--- src/rtl/console_uart_tx.sv ---
// Memory-mapped console output: bus writes queue bytes in a small FIFO,
// and a single FSM sends them out on tx as 8N1 UART frames.
module console_uart_tx #(
    parameter logic [31:0] BASE_ADDR    = 32'h1000_0000,
    parameter int          CLKS_PER_BIT = 16,
    parameter int          FIFO_DEPTH   = 8
) (
    input  logic        clk,
    input  logic        rst,
    input  logic        mem_we,
    input  logic        mem_re,
    input  logic [31:0] mem_addr,
    input  logic [31:0] mem_wdata,
    output logic [31:0] mem_rdata,
    output logic        tx,
    output logic        tx_busy
);

    localparam int PW = (FIFO_DEPTH > 1) ? $clog2(FIFO_DEPTH) : 1;
    localparam int CW = PW + 1;
    localparam int BW = (CLKS_PER_BIT > 1) ? $clog2(CLKS_PER_BIT) : 1;
    localparam logic [BW-1:0] BAUD_LAST = BW'(CLKS_PER_BIT - 1);
    localparam logic [CW-1:0] FIFO_FULL = CW'(FIFO_DEPTH);

    typedef enum logic [1:0] {
        IDLE  = 2'd0,
        START = 2'd1,
        DATA  = 2'd2,
        STOP  = 2'd3
    } state_t;

    state_t        state;
    logic [BW-1:0] baud_cnt;
    logic [2:0]    bit_idx;
    logic [7:0]    shift;

    logic [7:0]    fifo_mem [FIFO_DEPTH];
    logic [PW-1:0] wr_ptr;
    logic [PW-1:0] rd_ptr;
    logic [CW-1:0] count;
    logic          overflow;

    logic       sel;
    logic [1:0] offset;
    logic       full;
    logic       empty;
    logic       push_req;
    logic       push;
    logic       pop;
    logic       ovf_clr;
    logic [7:0] count8;
    logic       unused_bits;

    assign sel      = (mem_addr[31:4] == BASE_ADDR[31:4]);
    assign offset   = mem_addr[3:2];
    assign full     = (count == FIFO_FULL);
    assign empty    = (count == '0);
    // Fullness is judged on pre-edge state, so a pop in the same cycle
    // does not rescue a write to a full FIFO.
    assign push_req = sel && mem_we && (offset == 2'd0);
    assign push     = push_req && !full;
    assign pop      = (state == IDLE) && !empty;
    assign ovf_clr  = sel && mem_we && (offset == 2'd1) && mem_wdata[3];
    assign count8   = 8'(count);
    assign tx_busy  = !empty || (state != IDLE);

    assign unused_bits = ^{mem_addr[1:0], mem_wdata[31:8]};

    always_ff @(posedge clk) begin
        if (rst) begin
            wr_ptr   <= '0;
            rd_ptr   <= '0;
            count    <= '0;
            overflow <= 1'b0;
        end else begin
            if (push) begin
                fifo_mem[wr_ptr] <= mem_wdata[7:0];
                wr_ptr           <= wr_ptr + 1'b1;
            end
            if (pop) begin
                rd_ptr <= rd_ptr + 1'b1;
            end
            case ({push, pop})
                2'b10:   count <= count + 1'b1;
                2'b01:   count <= count - 1'b1;
                default: count <= count;
            endcase
            // A dropped push beats a software clear in the same cycle.
            if (push_req && full) begin
                overflow <= 1'b1;
            end else if (ovf_clr) begin
                overflow <= 1'b0;
            end
        end
    end

    always_ff @(posedge clk) begin
        if (rst) begin
            state    <= IDLE;
            baud_cnt <= '0;
            bit_idx  <= '0;
            shift    <= '0;
            tx       <= 1'b1;
        end else begin
            case (state)
                IDLE: begin
                    tx       <= 1'b1;
                    baud_cnt <= '0;
                    bit_idx  <= '0;
                    if (!empty) begin
                        shift <= fifo_mem[rd_ptr];
                        tx    <= 1'b0;
                        state <= START;
                    end
                end
                START: begin
                    if (baud_cnt == BAUD_LAST) begin
                        baud_cnt <= '0;
                        bit_idx  <= '0;
                        tx       <= shift[0];
                        state    <= DATA;
                    end else begin
                        baud_cnt <= baud_cnt + 1'b1;
                    end
                end
                DATA: begin
                    if (baud_cnt == BAUD_LAST) begin
                        baud_cnt <= '0;
                        if (bit_idx == 3'd7) begin
                            tx    <= 1'b1;
                            state <= STOP;
                        end else begin
                            bit_idx <= bit_idx + 1'b1;
                            shift   <= {1'b0, shift[7:1]};
                            tx      <= shift[1];
                        end
                    end else begin
                        baud_cnt <= baud_cnt + 1'b1;
                    end
                end
                STOP: begin
                    tx <= 1'b1;
                    if (baud_cnt == BAUD_LAST) begin
                        baud_cnt <= '0;
                        state    <= IDLE;
                    end else begin
                        baud_cnt <= baud_cnt + 1'b1;
                    end
                end
                default: begin
                    state <= IDLE;
                    tx    <= 1'b1;
                end
            endcase
        end
    end

    // Reads are combinational and only drive data for a selected STATUS read.
    always_comb begin
        mem_rdata = '0;
        if (sel && mem_re && (offset == 2'd1)) begin
            mem_rdata[0]    = full;
            mem_rdata[1]    = empty;
            mem_rdata[2]    = (state != IDLE);
            mem_rdata[3]    = overflow;
            mem_rdata[15:8] = count8;
        end
    end

endmodule

--- config.mk ---
export PLATFORM = ihp-sg13g2
export DESIGN_NAME = console_uart_tx
export DESIGN_NICKNAME = d
export VERILOG_FILES = /design/src/rtl/console_uart_tx.sv
export SDC_FILE = /design/constraint.sdc
export NUM_CORES = 1
export LEC_CHECK = 0
export ABC_AREA = 1
export ABC_CLOCK_PERIOD_IN_PS = 2200
export BUFFER_PORTS_ARGS = -buffer_cell sg13g2_buf_4
export CORE_MARGIN = 20
export CORE_UTILIZATION = 40
export DETAILED_ROUTE_END_ITERATION = 7
export SYNTH_ARGS = -nofsm -noshare
export SYNTH_HDL_FRONTEND = slang
export SYNTH_SLANG_ARGS = --single-unit
--- constraint.sdc ---
create_clock -name clk -period 2.2 [get_ports clk]
set_clock_uncertainty 0.2 [all_clocks]
set_input_delay 0.22 -clock clk [delete_from_list [all_inputs] [get_ports clk]]
set_output_delay 0.22 -clock clk [all_outputs]
set_load 0.01 [all_outputs]
==> flow_summary_export.csv, run 1 <==
group,metric,value,unit
sta,fin_crit,1.78,ns
run,maxCapViolations,0,
grt,use_metal3,0.103,
final_layout,mostFrequentLayoutCell,"o21ai_1",
route,vias,4273,
synthesis,syn_area,9140,um^2
synthesis,yosys_warnings,1,
final_layout,ff_latch_area,4700,um^2
route,drtIter0Drc,127,
synthesis,synthTopCellsByArea,"dfrbpq_1 51%, o21ai_1 11%, nand2_1 7.8%",
place,postPlaceCellArea,10600,um^2
power,switching_power,1.13,mW
clocking,cts_tree,"built",
sta,worst-slew-pin-transition,0.489,ns
sta,slew_headroom,0.805,
final_layout,n_fill_cell,1311,
min_path,hold_class,"primary input to register",
final_layout,final_area,11400,um^2
sta,setup_viol,0,
grt,grt_overflow_total,0,
final_layout,multiInputGateArea,3620,um^2
grt,antenna_found_initial,0,
synthesis,synth_top_area_share,0.515,
setup_path,critPathLaunchType,"primary input",
route,drt-wirelength-per-cell,21.4,um
setup_path,reg2reg_to,"fifo_mem[6][6]",
synthesis,synth_ff_type,"dfrbpq_1",
sta,drv_fanout,1,
floorplanning,design.core.area,22200,um^2
place,dpl.cell_count,776,
route,post-route-drc-count,0,
floorplanning,die_w,191,um
final_layout,layout_common_cells,"107 x o21ai_1, 98 x nand2_1, 96 x dfrbpq_1, 96 x tiehi, 62 x nor2_1",
sta,hold_slack,0.0193,ns
clocking,clk_latency,0.30,ns
power,p_leak,729,nW
status,status,"finished, violations left",
power,powerDensity,445,nW/um^2
sta,post-route-period-util,0.808,
setup_path,r2r_cells,10,
final_layout,fin_cells,797,
synthesis,yosysTopAreaCell,"dfrbpq_1",
sta,grt_setup_unrepaired,"false",
setup_path,end_kind,"register",
place,dp_hpwl,13.5,mm
floorplanning,num_rows,39,
route,via_per_inst,5.36,
grt,grtUsagemetal4,0,
final_layout,fin_util,0.513,
min_path,hold_end,"overflow",
floorplanning,initial_core_util,0.411,
final_layout,antenna_cells,0,
clocking,cts_buffers,17,
route,antenna_left,0,
floorplanning,dieHeight,191,um
clocking,h-tree-depth,4,
sta,maxSlewViolCount,0,
clocking,cts-root-buf,"buf_8",
floorplanning,num_tap_cells,0,
setup_path,r2r_slack,0.45,ns
power,combPwrFrac,0.169,
final_layout,areaGrowthSynthToFinish,24.6,%
power,swShare,0.222,
clocking,cts_buffer_depth,2,
place,io_buffers,51,
setup_path,crit_arrival,1.73,ns
route,wl,17.1,mm
final_layout,fin_nets,867,
power,peakVddDrop,0.00674,V
sta,finalHoldViolCount,0,
grt,grt_pass1_wl,27.0,mm
place,routabilityCongestion,0.556,
grt,grtUsagemetal2,0.162,
synthesis,ys_ff_latch,96,
synthesis,ys_types,33,
grt,grt_usage,0.0645,
clocking,clkTransAtPathRegs,0.03,ns
sta,fmax,563,MHz
synthesis,seq_area_frac_synth,0.515,
min_path,whs_path_depth,5,
synthesis,syn_inst,617,
grt,grt_max_degree,17,
floorplanning,ioPinCount,102,
setup_path,worstPathRequired,2.16,ns
setup_path,r2r_start,"count[1]",
status,violations,"max-fanout violations",
sta,finalSetupTns,0,ns
grt,first_global_vias,4260,
power,internal_power,3.94,mW
synthesis,synth.avg_cell_area,14.8,um^2
setup_path,critPathKind,"primary input to register",
final_layout,layout-drive-gt1-share,0.125,
min_path,hp-start,"mem_we",
grt,grt-busiest-layer,"Metal2",
clocking,cts_resized,0,
clocking,cts.sinks,96,
power,seqPwrFrac,0.515,
power,power_frac_clock,0.316,
route,firstDrtPassIters,4,
floorplanning,die-area,36500,um^2
setup_path,cp_max_fo,8,
==> routing by layer <==
metal	wire, um	vias up
Metal1	-	2324
Metal2	9170	1893
Metal3	7610	56
Metal4	280	0
Metal5	0	-
==> worst max-delay path by stage <==
stage	start	endpoint	slack, ns	cells past startpoint
floorplan	mem_addr[23]	fifo_mem[2][3]	0.67	11
global placement	mem_addr[28]	fifo_mem[2][7]	0.29	13
detailed placement	mem_addr[24]	fifo_mem[3][4]	0.27	10
CTS	mem_addr[2]	fifo_mem[2][7]	0.42	9
global route	count[2]	fifo_mem[2][7]	0.24	10
finish	mem_addr[2]	fifo_mem[6][6]	0.42	9
==> synth_stat cells, drive strengths merged (2+ instances only) <==
master	n
nand2	107
o21ai	107
dfrbpq	96
nor2	71
inv	59
a21oi	54
buf	50
nand3	15
nor3	15
a21o	6
a22oi	6
nand2b	5
nor4	5
mux2	4
nand4	3
nor2b	3
or2	3
xnor2	2
==> state kept, by name, indices dropped and copies added (netlist names), named ones only <==
signal	cells
baud_cnt	4
bit_idx	3
count	4
fifo_mem	64
overflow	1
rd_ptr	3
shift	8
state	2
tx	1
wr_ptr	3
==> critical path: stages <==
cell,delay (ns)
dlygate4sd3_1,0.36
buf_4,0.08
nor2_1,0.10
nand4_1,0.23
nor3_2,0.14
and2_2,0.15
nand2_2,0.12
buf_1,0.19
o21ai_1,0.12
==> power by group through the flow <==
stage               combinational, mW  clock, mW  sequential (mW)
global route                    0.975       1.68             2.62
global placement                0.826          0             2.63
finish                          0.857       1.60             2.61
floorplan                       0.626          0             2.60
detailed placement              0.837          0             2.63
CTS                             0.848       1.63             2.61
==> kinds of logic after synthesis <==
| kind of cell | after synthesis | synth area share |
|---|---|---|
| compound gates | 174 | 0.178 |
| mux | 4 | 0.00794 |
| flops | 96 | 0.515 |
| other cells | 2 | 0.00159 |
| simple gates | 230 | 0.207 |
| buf+inv | 109 | 0.0880 |
| xor+xnor | 2 | 0.00318 |
==> cell type report <==
type,count,share of cell area
flip-flops and latches,96,0.413
multi-input cells,410,0.318
repair buffers,95,0.0985
tie cells,120,0.0765
clock buffers,17,0.0658
inverters,59,0.0288
==> metrics by stage <==
step	power (mW)	setup slack, ns
after floorplan	3.23	0.665
after global placement	3.45	0.291
after detailed placement	3.47	0.271
after CTS	5.08	0.421
after global routing	5.28	0.245
final	5.07	0.423
==> what timing repair did <==
| action | in CTS | in global routing |
|---|---|---|
| endpoints found under the hold margin | 4 | 0 |
| setup buffers | 0 | 0 |
| hold buffers | 4 | 0 |
Power figures use the tool's default switching activity.
==> inputs of run 2 (changes only) <==
Settings changed: ABC_AREA 1 to 0, ABC_CLOCK_PERIOD_IN_PS 2200 to 1750.
Clock period 2.2 ns to 1.75 ns, I/O delays scaled along.
==> run 2 against run 1 <==
The flow still finishes with violations (max-fanout violations). Synthesized cell count down 30%. Largest power group unchanged. Wire length down 8.5%. Via count down 23%. Largest cell class unchanged. Die area down 1.3%. Sequential power up 21%. Clock-buffer cell count unchanged. Critical endpoint is now overflow. Flip-flop and latch count unchanged. Sequential share of layout area up 0.38 points.
==> flow_summary_export.csv, run 2 <==
group,metric,value,unit
route,vias,3302,
final_layout,multiInputGateArea,3680,um^2
final_layout,antenna_cells,0,
synthesis,synth_ff_type,"dfrbpq_1",
synthesis,ys_top_cells_by_count,"96 x dfrbpq_1, 72 x mux2_1, 52 x buf_1",
final_layout,layout_common_cells,"96 x dfrbpq_1, 96 x tiehi, 72 x mux2_1, 54 x buf_4, 25 x nor2_1",
synthesis,synth_most_common_cell,"dfrbpq_1",
power,powerDensity,528,nW/um^2
sta,drv_fanout,1,
final_layout,final_area,11300,um^2
final_layout,fin_nets,667,
synthesis,synthTopCellsByArea,"dfrbpq_1 52%, mux2_1 15%, mux4_1 6.8%",
synthesis,syn_inst,432,
sta,worst-slew-pin-transition,0.300,ns
setup_path,r2r_cells,6,
setup_path,crit_end,"overflow",
grt,grt_pass1_wl,24.5,mm
grt,grt_usage,0.0601,
grt,grt_max_degree,17,
route,post-route-drc-count,0,
setup_path,critPathKind,"register to register",
floorplanning,num_rows,38,
setup_path,cp_max_fo,7,
run,maxCapViolations,0,
clocking,clk_latency,0.30,ns
grt,use_metal3,0.0935,
power,p_leak,710,nW
synthesis,synth_top_area_share,0.523,
status,status,"finished, violations left",
synthesis,yosys_warnings,1,
clocking,cts_buffer_depth,2,
sta,setup_viol,0,
synthesis,synth.avg_cell_area,20.8,um^2
final_layout,top_regs,"fifo_mem x64, shift x8",
synthesis,yosysTopAreaCell,"dfrbpq_1",
final_layout,ff_latch_area,4700,um^2
route,firstDrtPassIters,4,
setup_path,crit_arrival,1.59,ns
grt,first_global_vias,3562,
final_layout,largest_reg_flops,64,
sta,slew_headroom,0.880,
place,io_buffers,51,
sta,maxSlewViolCount,0,
grt,grt_overflow_total,0,
setup_path,r2r_slack,0.14,ns
setup_path,reg2reg_to,"overflow",
min_path,hold_class,"primary input to register",
floorplanning,die_w,190,um
sta,setup_slack,0.138,ns
place,place_ws,-0.00633,ns
final_layout,areaGrowthSynthToFinish,25.5,%
sta,fmax,620,MHz
final_layout,layout-drive-gt1-share,0.147,
route,wl,15.6,mm
setup_path,worstPathRequired,1.73,ns
route,drt-wirelength-per-cell,26.2,um
floorplanning,design.core.area,21400,um^2
clocking,cts-root-buf,"buf_8",
setup_path,r2r_start,"count[1]",
clocking,cts_buffers,17,
clocking,h-tree-depth,4,
clocking,cts.sinks,96,
synthesis,syn_area,8990,um^2
floorplanning,die-area,36100,um^2
setup_path,startpoint,"count[1]",
power,peakVddDrop,0.00486,V
final_layout,regMostFlops,"fifo_mem",
clocking,cts_tree,"built",
grt,grt-busiest-layer,"Metal2",
place,postPlaceCellArea,10400,um^2
place,routabilityCongestion,0.511,
sta,fin_crit,1.61,ns
setup_path,end_kind,"register",
grt,antenna_found_initial,0,
status,violations,"max-fanout violations",
place,dp_hpwl,11.8,mm
final_layout,n_fill_cell,1148,
synthesis,seq_area_frac_synth,0.523,
route,antenna_left,0,
route,via_per_inst,5.53,
floorplanning,ioPinCount,102,
grt,grtUsagemetal2,0.154,
route,drtIter0Drc,162,
floorplanning,dieHeight,190,um
clocking,clkTransAtPathRegs,0.03,ns
sta,grt_setup_unrepaired,"false",
sta,finalHoldViolCount,0,
grt,grtUsagemetal4,0,
setup_path,critPathLaunchType,"register",
sta,post-route-period-util,0.921,
synthesis,ys_ff_latch,96,
floorplanning,num_tap_cells,0,
floorplanning,initial_core_util,0.419,
synthesis,ys_types,33,
[run 2: kinds of logic (layout without fill, tap and decap cells)]
logic type | count (synthesis) | count (layout) | share of synthesized area
other | 2 | 120 | 0.00161
AOI/OAI and AO/OA | 34 | 34 | 0.0361
buffers and inverters | 71 | 118 | 0.0662
muxes | 88 | 88 | 0.213
DFF | 96 | 96 | 0.523
and+or+nand+nor | 131 | 131 | 0.144
xor gates and xnor gates | 10 | 10 | 0.0161
[run 2: worst min path at each step]
stage,startpoint,endpoint,slack [ns],cells past startpoint
after floorplan,shift[2],shift[2],0.08,2
after global routing,mem_wdata[3],fifo_mem[6][3],0.06,3
after detailed placement,shift[4],shift[4],0.09,2
after CTS,mem_wdata[3],fifo_mem[6][3],0.04,3
final,mem_wdata[3],fifo_mem[6][3],0.07,3
after global placement,shift[4],shift[4],0.09,2
[run 2: final cells by class]
cell class | count | share of cell area
clock buffer | 17 | 0.0664
timing repair buffer | 94 | 0.110
multi-input combinational | 263 | 0.326
tie | 120 | 0.0772
sequential | 96 | 0.417
inverter | 7 | 0.00338
[run 2: worst max-delay path: stages, from the launching register on]
cell	delay [ns]
dfrbpq_1	0.24
nor3_1	0.16
buf_1	0.14
and3_1	0.14
a21oi_1	0.07
nor4_1	0.15
dlygate4sd3_1	0.40
[run 2: stage by stage]
| stage | instances | power, mW | utilization | hold slack [ns] | TNS (ns) |
|---|---|---|---|---|---|
| after detailed placement | 569 | 3.99 | 0.483 | 0.0906 | -0.0120 |
| after CTS | 596 | 6.01 | 0.525 | 0.0390 | 0 |
| after floorplan | 550 | 3.78 | - | 0.0760 | 0 |
| after global routing | 597 | 6.16 | 0.526 | 0.0602 | 0 |
| final | 597 | 5.96 | 0.526 | 0.0652 | 0 |
| after global placement | 569 | 3.98 | 0.483 | 0.0879 | 0 |
[run 2: power by group]
group / internal, mW / switching [mW]
Sequential: 3.08 / 0.0641
Clock: 1.37 / 0.620
Combinational: 0.480 / 0.349
[run 2: metal layers]
layer,part of all wire,wire length [um]
Metal5,0,0
Metal4,0.0081,126
Metal3,0.42,6530
Metal2,0.57,8960
[run 2: what timing repair did]
item | in CTS | in global routing
hold buffers | 10 | 0
setup buffers | 0 | 1
endpoints found under the hold margin | 62 | 0
endpoints found under the setup margin | 0 | 8
resized for setup | 0 | 1
==> inputs of run 3 (changes only) <==
Settings changed: ABC_CLOCK_PERIOD_IN_PS 1750 to 1350.
Clock period 1.75 ns to 1.35 ns, I/O delays scaled along.
==> run 3 against run 2 <==
The run ends with max-fanout violations, negative setup slack unresolved. Register-to-register slack got worse by 0.23 ns. Final cell count grew 6.5%. Setup slack worse by 0.26 ns. Critical path depth grew 1. Clock-buffer cell count stayed put. Critical endpoint is now mem_rdata[0]. Largest power group unchanged.
==> flow_summary_export.csv, run 3 (same netlist as run 2, synthesis figures left out) <==
group,metric,value,unit
status,status,"finished, violations left",
status,violations,"max-fanout violations, negative setup slack",
power,switching_power,1.42,mW
setup_path,r2r_slack,-0.09,ns
place,dp_hpwl,12.5,mm
grt,grt_pass1_wl,25.8,mm
final_layout,fin_cells,636,
floorplanning,die_w,190,um
final_layout,areaGrowthSynthToFinish,32.9,%
power,p_total,8.00,mW
route,via_per_inst,5.44,
setup_path,r2r_start,"count[0]",
final_layout,layout_common_cells,"96 x tiehi, 92 x dfrbpq_1, 72 x mux2_1, 56 x buf_4, 36 x buf_1",
power,swShare,0.177,
power,peakVddDrop,0.0195,V
setup_path,cp_max_fo,8,
power,power_frac_clock,0.324,
setup_path,worstPathRequired,1.01,ns
route,vias,3460,
sta,finalHoldViolCount,0,
sta,maxSlewViolCount,0,
route,wl,16.4,mm
place,dpl.cell_count,594,
setup_path,cp_cell_sequence,"buf_4 > nor4_2 > nand4_1 > nor3_2 > and3_2 > and3_1 > buf_8",
floorplanning,initial_core_util,0.419,
clocking,cts_buffer_depth,2,
power,combPwrFrac,0.168,
sta,setup_slack,-0.124,ns
power,internal_power,6.58,mW
clocking,cts_tree,"built",
grt,first_global_vias,3767,
setup_path,crit_arrival,1.14,ns
final_layout,regMostFlops,"fifo_mem",
final_layout,layout-drive-gt1-share,0.203,
sta,grt_setup_unrepaired,"true",
grt,antenna_found_initial,0,
place,routabilityCongestion,0.531,
route,drt-wirelength-per-cell,25.8,um
final_layout,top_regs,"fifo_mem x64, shift x8",
grt,grt_usage,0.0628,
clocking,clkTransAtPathRegs,0.03,ns
floorplanning,die-area,36100,um^2
clocking,clk_latency,0.30,ns
final_layout,final_area,11900,um^2
min_path,hold_class,"primary input to register",
final_layout,mostFrequentLayoutCell,"tiehi",
route,post-route-drc-count,0,
setup_path,critPathLaunchType,"primary input",
final_layout,largest_reg_flops,64,
final_layout,n_fill_cell,1119,
floorplanning,ioPinCount,102,
grt,grt_overflow_total,0,
floorplanning,num_rows,38,
floorplanning,num_tap_cells,0,
sta,worst-slew-pin-transition,0.199,ns
sta,slew_headroom,0.921,
clocking,cts.sinks,96,
setup_path,end_kind,"output pin",
clocking,cts-root-buf,"buf_8",
floorplanning,design.core.area,21400,um^2
setup_path,slowest_delay,0.21,ns
sta,post-route-period-util,1.09,
clocking,h-tree-depth,4,
sta,drv_fanout,1,
setup_path,critPathKind,"primary input to output pin",
floorplanning,dieHeight,190,um
power,seqPwrFrac,0.508,
final_layout,fin_nets,706,
setup_path,slowest_stage,"nand4_1",
sta,setup_viol,72,
setup_path,startpoint,"mem_addr[19]",
final_layout,antenna_cells,0,
grt,grt_max_degree,17,
power,powerDensity,670,nW/um^2
route,antenna_left,0,
clocking,cts_buffers,17,
route,drtIter0Drc,87,
route,firstDrtPassIters,4,
final_layout,fin_util,0.557,
place,io_buffers,51,
place,postPlaceCellArea,10700,um^2
min_path,hp-start,"mem_addr[28]",
run,maxCapViolations,0,
power,p_leak,682,nW
sta,fmax,678,MHz
sta,fin_crit,1.47,ns
-- run 3: cell count changes in the layout (fill, tap and decap cells not counted), sizes merged --
cell and delta:
dlygate4sd3 +1, buf +38
-- run 3: critical path, delay by kind of cell --
kind | cells | cell delay, ns
simple gates | 5 | 0.87
buf+inv | 2 | 0.14
-- run 3: layout make-up --
| class | instances | area (um^2) | share of cell area |
|---|---|---|---|
| Sequential cell | 96 | 4710 | 0.394 |
| Multi-Input combinational cell | 263 | 3740 | 0.314 |
| Timing Repair Buffer | 133 | 1830 | 0.153 |
| Tie cell | 120 | 871 | 0.0729 |
| Clock buffer | 17 | 749 | 0.0627 |
| Inverter | 7 | 38.1 | 0.00319 |
-- run 3: worst paths after layout --
path / to / cells after the start
setup / recovery: mem_rdata[0] / 7
hold / removal: overflow / 6
setup reg to reg: fifo_mem[6][5] / 7
hold reg to reg: shift[2] / 2
-- run 3: through the flow --
stage,hold slack (ns),worst slack (ns),TNS (ns)
finish,0.0557,-0.124,-3.65
global route,0.0602,-0.196,-8.48
CTS,0.0318,-0.0896,-1.86
detailed placement,0.0980,-0.239,-15.74
global placement,0.0925,-0.275,-15.12
floorplan,0.0764,-0.0867,-2.28
-- run 3: power groups by stage --
| stage | clock (mW) | combinational, mW | sequential (mW) |
|---|---|---|---|
| finish | 2.60 | 1.34 | 4.06 |
| global route | 2.74 | 1.45 | 4.08 |
| CTS | 2.64 | 1.23 | 4.06 |
| detailed placement | 0 | 1.16 | 4.09 |
| global placement | 0 | 1.15 | 4.09 |
| floorplan | 0 | 0.876 | 4.07 |
-- run 3: metal layers --
layer | global-route usage | up-vias | routed length [um]
Metal5 | 0 | - | 0
Metal4 | 0 | 0 | 157
Metal3 | 0.0931 | 47 | 6650
Metal2 | 0.166 | 1531 | 9630
Metal1 | - | 1882 | -
-- run 3: repair_timing --
item / in CTS / in global routing
setup buffers: 10 / 7
hold buffers: 11 / 0
setup endpoints to repair: 84 / 96
pin swaps: 10 / 22
gates resized for setup: 15 / 26
endpoints found under the hold margin: 67 / 0
